==> config.mk <==
export PLATFORM = asap7
export DESIGN_NAME = ultrasonic_echo_emulator
export DESIGN_NICKNAME = d
export VERILOG_FILES = /design/src/rtl/ultrasonic_pkg.sv /design/src/rtl/ultrasonic_echo_emulator_sync_2ff.sv /design/src/rtl/ultrasonic_echo_emulator.sv
export SDC_FILE = /design/constraint.sdc
export NUM_CORES = 1
export LEC_CHECK = 0
export ABC_CLOCK_PERIOD_IN_PS = 2090
export BUFFER_PORTS_ARGS = -buffer_cell BUFx2_ASAP7_75t_R
export CORE_MARGIN = 1.5
export CORE_UTILIZATION = 65
export CORNER = TC
export DETAILED_ROUTE_END_ITERATION = 10
export PLACE_DENSITY = 0.85
export SYNTH_ARGS = -nofsm -noshare
export SYNTH_HDL_FRONTEND = slang
export SYNTH_SLANG_ARGS = --single-unit
==> constraint.sdc <==
# times in ps, capacitances in fF
create_clock -name clk -period 2090 [get_ports clk]
set_input_delay 313.5 -clock clk [delete_from_list [all_inputs] [get_ports clk]]
set_output_delay 313.5 -clock clk [all_outputs]
set_load 1 [all_outputs]
==> src/rtl/ultrasonic_pkg.sv <==
// Shared encodings, counter width and default timing for the ultrasonic echo emulator
// and the ranging controller that talks to it.
package ultrasonic_pkg;

    typedef enum logic [2:0] {
        ST_IDLE    = 3'd0,
        ST_TRIG_HI = 3'd1,
        ST_BURST   = 3'd2,
        ST_ECHO    = 3'd3,
        ST_HOLDOFF = 3'd4
    } state_t;

    localparam int CNT_W = 22;
    typedef logic [CNT_W-1:0] cnt_t;

    localparam int unsigned DEF_CLK_HZ       = 50_000_000;
    localparam int unsigned DEF_TRIG_MIN_CYC = 500;
    localparam int unsigned DEF_BURST_CYC    = 10_000;
    localparam int unsigned DEF_CYC_PER_CM   = 2_900;
    localparam int unsigned DEF_MAX_CM       = 400;
    localparam int unsigned DEF_TIMEOUT_CYC  = 1_900_000;
    localparam int unsigned DEF_HOLDOFF_CYC  = 500_000;

    // Out-of-range distances (0 or beyond max_cm) report as no-target.
    function automatic cnt_t echo_width(input logic [8:0]  cm,
                                        input int unsigned cyc_per_cm,
                                        input int unsigned max_cm,
                                        input int unsigned timeout_cyc);
        logic [31:0] cm_w;
        cnt_t        width;
        cm_w = {23'd0, cm};
        if (cm_w >= 32'd1 && cm_w <= max_cm)
            width = cnt_t'(cm_w * cyc_per_cm);
        else
            width = cnt_t'(timeout_cyc);
        return width;
    endfunction

endpackage

==> src/rtl/ultrasonic_echo_emulator_sync_2ff.sv <==
// 1-bit two-flop synchronizer with asynchronous active-low reset.
module sync_2ff (
    input  logic clk,
    input  logic rst_n,
    input  logic d,
    output logic q
);

    logic meta;

    always_ff @(posedge clk or negedge rst_n) begin
        if (!rst_n) begin
            meta <= 1'b0;
            q    <= 1'b0;
        end else begin
            meta <= d;
            q    <= meta;
        end
    end

endmodule

==> src/rtl/ultrasonic_echo_emulator.sv <==
// Emulates an HC-SR04 style ultrasonic ranger: trig pulse in, distance-encoded echo out.
//   state      | meaning
//   IDLE       | waiting for a qualified trig rising edge
//   TRIG_HI    | counting trig high time (saturating down-counter)
//   BURST      | emulated 40 kHz burst delay
//   ECHO       | echo high for the distance-derived width
//   HOLDOFF    | dead time before re-arm, trig ignored
module ultrasonic_echo_emulator
    import ultrasonic_pkg::*;
#(
    parameter int unsigned CLK_HZ       = DEF_CLK_HZ,
    parameter int unsigned TRIG_MIN_CYC = DEF_TRIG_MIN_CYC,
    parameter int unsigned BURST_CYC    = DEF_BURST_CYC,
    parameter int unsigned CYC_PER_CM   = DEF_CYC_PER_CM,
    parameter int unsigned MAX_CM       = DEF_MAX_CM,
    parameter int unsigned TIMEOUT_CYC  = DEF_TIMEOUT_CYC,
    parameter int unsigned HOLDOFF_CYC  = DEF_HOLDOFF_CYC
) (
    input  logic       clk,
    input  logic       rst_n,
    input  logic       trig,
    input  logic [8:0] distance_cm,
    output logic       echo,
    output logic       busy,
    output logic       trig_err,
    output logic       meas_done
);

    localparam cnt_t ONE = cnt_t'(1);

    if (CLK_HZ == 0 || TRIG_MIN_CYC == 0 || BURST_CYC == 0 || CYC_PER_CM == 0 ||
        TIMEOUT_CYC == 0 || HOLDOFF_CYC == 0) begin : g_param_check
        $error("ultrasonic_echo_emulator: timing parameters must be non-zero");
    end

    state_t     state, state_next;
    cnt_t       cnt, cnt_next;
    logic [8:0] dist_lat;
    logic       latch_en;
    logic       trig_s, trig_prev;
    logic [1:0] prime;
    logic       armed;

    sync_2ff u_sync_trig (
        .clk   (clk),
        .rst_n (rst_n),
        .d     (trig),
        .q     (trig_s)
    );

    // armed only sets once the synchronizer carries real post-reset samples, so a trig
    // held high across reset must be seen low before it can start a measurement.
    always_ff @(posedge clk or negedge rst_n) begin
        if (!rst_n) begin
            state     <= ST_IDLE;
            cnt       <= '0;
            dist_lat  <= '0;
            trig_prev <= 1'b0;
            prime     <= 2'b00;
            armed     <= 1'b0;
            echo      <= 1'b0;
            meas_done <= 1'b0;
        end else begin
            state     <= state_next;
            cnt       <= cnt_next;
            trig_prev <= trig_s;
            prime     <= {prime[0], 1'b1};
            armed     <= armed | (prime[1] & ~trig_s);
            if (latch_en)
                dist_lat <= distance_cm;
            echo      <= (state_next == ST_ECHO);
            meas_done <= (state == ST_ECHO) && (state_next == ST_HOLDOFF);
        end
    end

    always_comb begin
        state_next = state;
        cnt_next   = cnt;
        latch_en   = 1'b0;
        case (state)
            ST_IDLE: begin
                cnt_next = '0;
                if (trig_s && !trig_prev && armed) begin
                    state_next = ST_TRIG_HI;
                    cnt_next   = cnt_t'(TRIG_MIN_CYC - 1);
                end
            end
            ST_TRIG_HI: begin
                if (trig_s) begin
                    cnt_next = (cnt == '0) ? '0 : cnt - ONE;
                end else if (cnt == '0) begin
                    state_next = ST_BURST;
                    cnt_next   = cnt_t'(BURST_CYC - 1);
                    latch_en   = 1'b1;
                end else begin
                    state_next = ST_IDLE;
                    cnt_next   = '0;
                end
            end
            ST_BURST: begin
                if (cnt == '0) begin
                    state_next = ST_ECHO;
                    cnt_next   = echo_width(dist_lat, CYC_PER_CM, MAX_CM, TIMEOUT_CYC) - ONE;
                end else begin
                    cnt_next = cnt - ONE;
                end
            end
            ST_ECHO: begin
                if (cnt == '0) begin
                    state_next = ST_HOLDOFF;
                    cnt_next   = cnt_t'(HOLDOFF_CYC - 1);
                end else begin
                    cnt_next = cnt - ONE;
                end
            end
            ST_HOLDOFF: begin
                if (cnt == '0) begin
                    state_next = ST_IDLE;
                    cnt_next   = '0;
                end else begin
                    cnt_next = cnt - ONE;
                end
            end
            default: begin
                state_next = ST_IDLE;
                cnt_next   = '0;
            end
        endcase
    end

    always_comb begin
        busy     = (state != ST_IDLE);
        trig_err = (state == ST_TRIG_HI) && !trig_s && (cnt != '0);
    end

endmodule

==> results.yml, run 1 <==
clocking:
  cts_tree: "done"
  clockRootBuffer: "BUFx2"
  cts_htree_levels: 2
  clkTransAtPathRegs_ps: 43
  clock-sinks: 42
  ctsResizeCount: 0
  cts_max_path_buffers: 2
  postCtsHoldBufs: 0
  clkLatencyLatePin_ps: 59
  postCtsSetupBuffers: 0
  cts-buffers-inserted: 5
detailed_routing:
  wl_m2_microns: 368
  drc: 0
  vias: 4162
  wl_m4_microns: 103
  drt_iter0_markers: 129
  ant_nets: 0
  first_pass_iters: 4
  viasPerCell: 7.30
  wl_mm: 1.07
  drt-wirelength-per-cell_microns: 1.88
  wl_m3_microns: 585
critical_path:
  crit_type: "reg -> out"
  crit_family: "simple AND/OR/NAND/NOR gates"
  crit_top_cell: "AND5x2"
  crit_path_end_kind: "primary output"
  crit_arrival_ps: 490
  cpPeakStageDelay_ps: 85
  critPathMaxFanout: 13
  path_buf_inv: 1
  slowest_stage: "DFFASRHQNx1"
  startpoint_type: "flop"
  crit_path_cell_trace: "AND5x2 -> AND4x1 -> AND5x2 -> AND2x4 -> AND4x2 -> NAND2x1 -> AND2x2 -> BUFx2"
  required_ps: 1777
yosys:
  synth_xor_area_frac: 0.163
  synth-seq-cells: 42
  ys.flop_type: "DFFASRHQNx1"
  synth_compound_area_frac: 0.206
  ys.warnings.count: 1
  ys_top_cells_by_count: "INVx1 (48), XNOR2x2 (47), DFFASRHQNx1 (42)"
  syn_inst: 462
  yosysSeqAreaShare: 0.260
  synth.area.top_cells: "DFFASRHQNx1 (26%), XNOR2x2 (12%), FAx1 (6.3%), AO21x1 (5.4%), NOR2x1 (3.7%)"
  netlist_area_sq_um: 61.2
  synth_comb_area_leader: "simple AND/OR/NAND/NOR gates"
  yosys.area.top_type: "DFFASRHQNx1"
  synthArstFlopShare: 1.00
  synth_top_cell_area_share: 0.260
  avgSynthCellArea_sq_um: 0.132
  yosysMostFrequentCell: "INVx1"
  synthAdderAreaFrac: 0.0848
  synth.distinct_cells: 43
  synth_simple_gate_area_share: 0.216
hold_path:
  min-delay-path-class: "reg -> reg"
timing:
  tightest_slew_ps: 213
  post-route-period-util: 0.385
  fmax_mhz: 1240
  setup_viol: 0
  fin_tns_setup_ps: 0
  rsz0062_at_grt: "no"
  skew_ps: 6.47
  post-route-min-period_ps: 804
  finalMaxSlewViolations: 0
  setup_ws_ps: 1286
  hold_viol_final: 0
  slew-limit-headroom: 0.334
placement:
  post-place-ws_ps: 1341
  portBuffers: 15
  dp_hpwl_microns: 862
  place.gp.congestion: 0.587
final_layout:
  drive_gt1_frac: 0.336
  area_growth_pct: 5.62
  utilization: 0.708
  antenna_cells: 0
  nets: 530
flow_run:
  max_cap_violations: 0
grt:
  grt_util_all_layers: 0.0830
  grt_max_degree: 43
  grt_pass1_wl_mm: 1.81
  overflow: 0
  grt_pass1_vias: 3854
floorplan:
  start_util: 0.670
  core_sq_um: 91.3
  dieHeight_microns: 12.7
  rows: 35
  dieArea_sq_um: 161
  io_pins: 16
  die_w_microns: 12.7
status:
  outcome: "completed"
==> layer usage <==
layer | up-vias | part of all wire | track usage
M4 | 17 | 0.096 | 0.0197
M2 | 2340 | 0.34 | 0.185
M5 | 0 | 0.015 | 0.0127
M3 | 244 | 0.54 | 0.182
M6 | 0 | 0 | 0
M7 | - | 0 | 0
M1 | 1561 | - | -
==> area by class of cell <==
| type | instances | area [sq um] |
|---|---|---|
| clock inverters | 3 | 0.248 |
| flip-flops and latches | 42 | 15.9 |
| inverters | 49 | 2.16 |
| fillers | 461 | 26.7 |
| clock buffers | 5 | 0.365 |
| multi-input cells | 343 | 40.9 |
| well taps | 70 | 2.04 |
| repair buffers | 15 | 1.09 |
| tie cells | 43 | 1.88 |
==> cells in the final DEF (no fill, tap or decap), types with 6 or more instances in the layout <==
cell type    instances
FAx1                19
AO21x1              38
NAND2x1             16
AND3x1              22
AND2x2              18
OR2x2               15
INVx1               48
MAJx2               10
OA21x2              19
TIEHIx1             43
DFFASRHQNx1         42
OA211x2              6
AO221x1              8
AO32x1               7
AND4x1               7
NOR2x1              26
OAI21x1              9
XNOR2x2             47
AOI21x1             11
XOR2x2              14
OR3x1               22
BUFx2               20
==> sequential cells by signal, indices dropped and copies added, names as in the netlist <==
name and flops:
state 3, armed 1, meas_done 1, prime 2
cnt 22, echo 1, dist_lat 9, trig_prev 1
u_sync_trig.meta 1, u_sync_trig.q 1
==> worst paths after layout <==
check | from | end | slack, ps | depth (start not counted)
hold / removal | prime[0] | prime[1] | 46 | 1
setup / recovery | cnt[0] | trig_err | 1286 | 8
hold reg to reg | prime[0] | prime[1] | 46 | 1
min in group asynchronous | rst_n | state[1] | 283 | 1
max in group asynchronous | rst_n | u_sync_trig.meta | 1767 | 1
setup reg to reg | dist_lat[5] | cnt[15] | 1331 | 18
==> stage by stage <==
stage	hold slack [ps]	area (sq um)	instances
final	46.2	64.6	570
after global routing	48.7	64.6	570
after detailed placement	49.1	64.0	562
after CTS	46.6	64.6	570
after floorplan	46.6	63.0	504
after global placement	46.7	64.0	562
==> logic make-up after synthesis <==
kind of cell	count (synthesis)
simple gates	140
other cells	1
buf+inv	76
xor+xnor	62
flops	42
compound gates	112
fa+ha+maj	29
Power of run 1 is left out: the tool's default activity adds up to more than one toggle a clock period on the data nets, which glitch-free logic cannot reach.
==> run 2: changes to the inputs <==
Settings changed: ABC_AREA set to 1, ABC_CLOCK_PERIOD_IN_PS 2090 to 760, CORE_UTILIZATION 65 to 63, PLACE_DENSITY 0.85 to 0.83.
Clock period 2090 ps to 760 ps, I/O delays scaled along.
==> run 2 against run 1 <==
Critical endpoint is now cnt[15]. Largest cell class unchanged. Via count down 0.46%. Worst setup slack worse by 1200 ps. Synthesized area up 12%. Global-route usage down 0.49 points. Wire length up 0.47%. Clock skew up 0.13 ps. Die area up 12%.
==> results.yml, run 2 <==
detailed_routing:
  viasPerCell: 6.32
  wl_m3_microns: 621
  vias: 4143
  wl_m4_microns: 63
  drc: 0
  wl_mm: 1.08
  ant_nets: 0
  wl_m2_microns: 372
  first_pass_iters: 3
  drt_iter0_markers: 66
  drt-wirelength-per-cell_microns: 1.64
clocking:
  cts-buffers-inserted: 5
  clkLatencyLatePin_ps: 60
  ctsResizeCount: 0
  postCtsHoldBufs: 0
  clockRootBuffer: "BUFx2"
  cts_max_path_buffers: 2
  cts_htree_levels: 2
  cts_tree: "done"
  clock-sinks: 42
  postCtsSetupBuffers: 0
  clkTransAtPathRegs_ps: 46
final_layout:
  reg_top3: "cnt x22, dist_lat x9, state x3"
  design_area_sq_um: 72.6
  area_growth_pct: 6.30
  final_common_cell: "INVx1"
  top_register: "cnt"
  antenna_cells: 0
  final_cell_mix: "INVx1 (80), NOR2x1 (58), XOR2x2 (44)"
  nets: 610
  largest_reg_flops: 22
  fillers: 581
  drive_gt1_frac: 0.288
  utilization: 0.683
critical_path:
  critPathMaxFanout: 8
  r2r_cells: 20
  crit_type: "reg -> reg"
  crit_arrival_ps: 688
  required_ps: 803
  crit_path_end_kind: "flop"
  startpoint_type: "flop"
yosys:
  ys.warnings.count: 1
  synth-seq-cells: 42
  yosysSeqAreaShare: 0.233
  avgSynthCellArea_sq_um: 0.130
  netlist_area_sq_um: 68.3
  syn_inst: 526
  synth.distinct_cells: 44
  synth_top_cell_area_share: 0.233
  yosysMostFrequentCell: "INVx1"
  ys.flop_type: "DFFASRHQNx1"
  yosys.area.top_type: "DFFASRHQNx1"
  synthArstFlopShare: 1.00
  ys_top_cells_by_count: "INVx1 (80), NOR2x1 (58), XOR2x2 (44)"
  synth.area.top_cells: "DFFASRHQNx1 (23%), XOR2x2 (10%), NOR2x1 (7.4%), FAx1 (5.7%), INVx1 (5.1%)"
floorplan:
  die_w_microns: 13.4
  io_pins: 16
  dieHeight_microns: 13.4
  core_sq_um: 106
  rows: 38
  start_util: 0.642
  dieArea_sq_um: 180
flow_run:
  max_cap_violations: 0
placement:
  place_area_sq_um: 72.0
  dp_hpwl_microns: 927
  place.gp.congestion: 0.531
  portBuffers: 15
hold_path:
  min_path_cells: 1
  min-delay-path-class: "reg -> reg"
grt:
  grt_util_all_layers: 0.0781
  grt_pass1_wl_mm: 1.86
  grt_max_degree: 43
  grt_pass1_vias: 4140
  overflow: 0
timing:
  post-route-min-period_ps: 646
  hold_viol_final: 0
  fmax_mhz: 1550
  rsz0062_at_grt: "no"
  setup_viol: 0
  fin_tns_setup_ps: 0
  tightest_slew_ps: 192
  post-route-period-util: 0.850
  finalMaxSlewViolations: 0
  skew_ps: 6.60
  slew-limit-headroom: 0.400
status:
  outcome: "completed"
-- run 2: changes by cell type in the layout (fill, tap and decap cells not counted), sizes merged, moves of 19 or more --
| cell | before | now |
|---|---|---|
| AOI21 | 11 | 30 |
| INV | 52 | 92 |
| NAND2 | 16 | 52 |
| NOR2 | 26 | 71 |
| OAI21 | 9 | 30 |
| XNOR2 | 48 | 10 |
| XOR2 | 14 | 46 |
-- run 2: layout make-up --
cell class / count / area [sq um] / area share
Tie cell: 43 / 1.88 / 0.0259
Tap cell: 76 / 2.22 / 0.0305
Sequential cell: 42 / 15.9 / 0.219
Timing Repair Buffer: 15 / 1.09 / 0.0151
Clock inverter: 3 / 0.306 / 0.00422
Inverter: 89 / 4.20 / 0.0578
Clock buffer: 5 / 0.365 / 0.00502
Multi-Input combinational cell: 383 / 46.6 / 0.642
-- run 2: final timing paths --
path                       slack [ps]            end        startpoint
setup / recovery                  114        cnt[15]       dist_lat[0]
hold / removal                     44  u_sync_trig.q  u_sync_trig.meta
setup reg to reg                  114        cnt[15]       dist_lat[0]
hold reg to reg                    44  u_sync_trig.q  u_sync_trig.meta
max in group asynchronous         635    dist_lat[0]             rst_n
min in group asynchronous          82  u_sync_trig.q             rst_n
-- run 2: critical path: stages (launching register included) --
cell	delay, ps
DFFASRHQNx1	108
NOR2x2	38
NOR2x1	25
XOR2x2	39
FAx1	39
INVx1	18
FAx1	72
NOR2x1	32
INVx1	17
AOI21x1	11
INVx1	14
AOI21x1	13
INVx1	16
FAx1	24
AO21x1	37
AO21x1	28
XOR2x2	36
NOR2x1	10
NAND2x1	19
OAI21x1	15
OAI21x1	13
-- run 2: cell families (layout without fill, tap and decap cells) --
family	count (synthesis)	in the layout	synth area share
compound gates	113	113	0.178
simple gates	195	195	0.315
fa+ha+maj	19	19	0.0568
buf+inv	100	112	0.0837
other cells	1	43	0.000640
xor+xnor	56	56	0.132
flops	42	42	0.233
-- run 2: through the flow --
step	setup slack, ps	std cells	hold slack (ps)
finish	114	656	44.3
global route	88.3	656	38.9
CTS	112	656	43.1
detailed placement	117	648	47.2
global placement	135	648	47.3
floorplan	167	568	46.6
-- run 2: per-layer routing --
| metal | vias to the layer above | share of wire | global-route usage |
|---|---|---|---|
| M1 | 1650 | - | - |
| M2 | 2329 | 0.34 | 0.159 |
| M3 | 147 | 0.58 | 0.183 |
| M4 | 17 | 0.058 | 0.0130 |
| M5 | 0 | 0.019 | 0.0181 |
| M6 | 0 | 0 | 0 |
| M7 | - | 0 | 0 |
Power of run 2 is left out for the same reason.
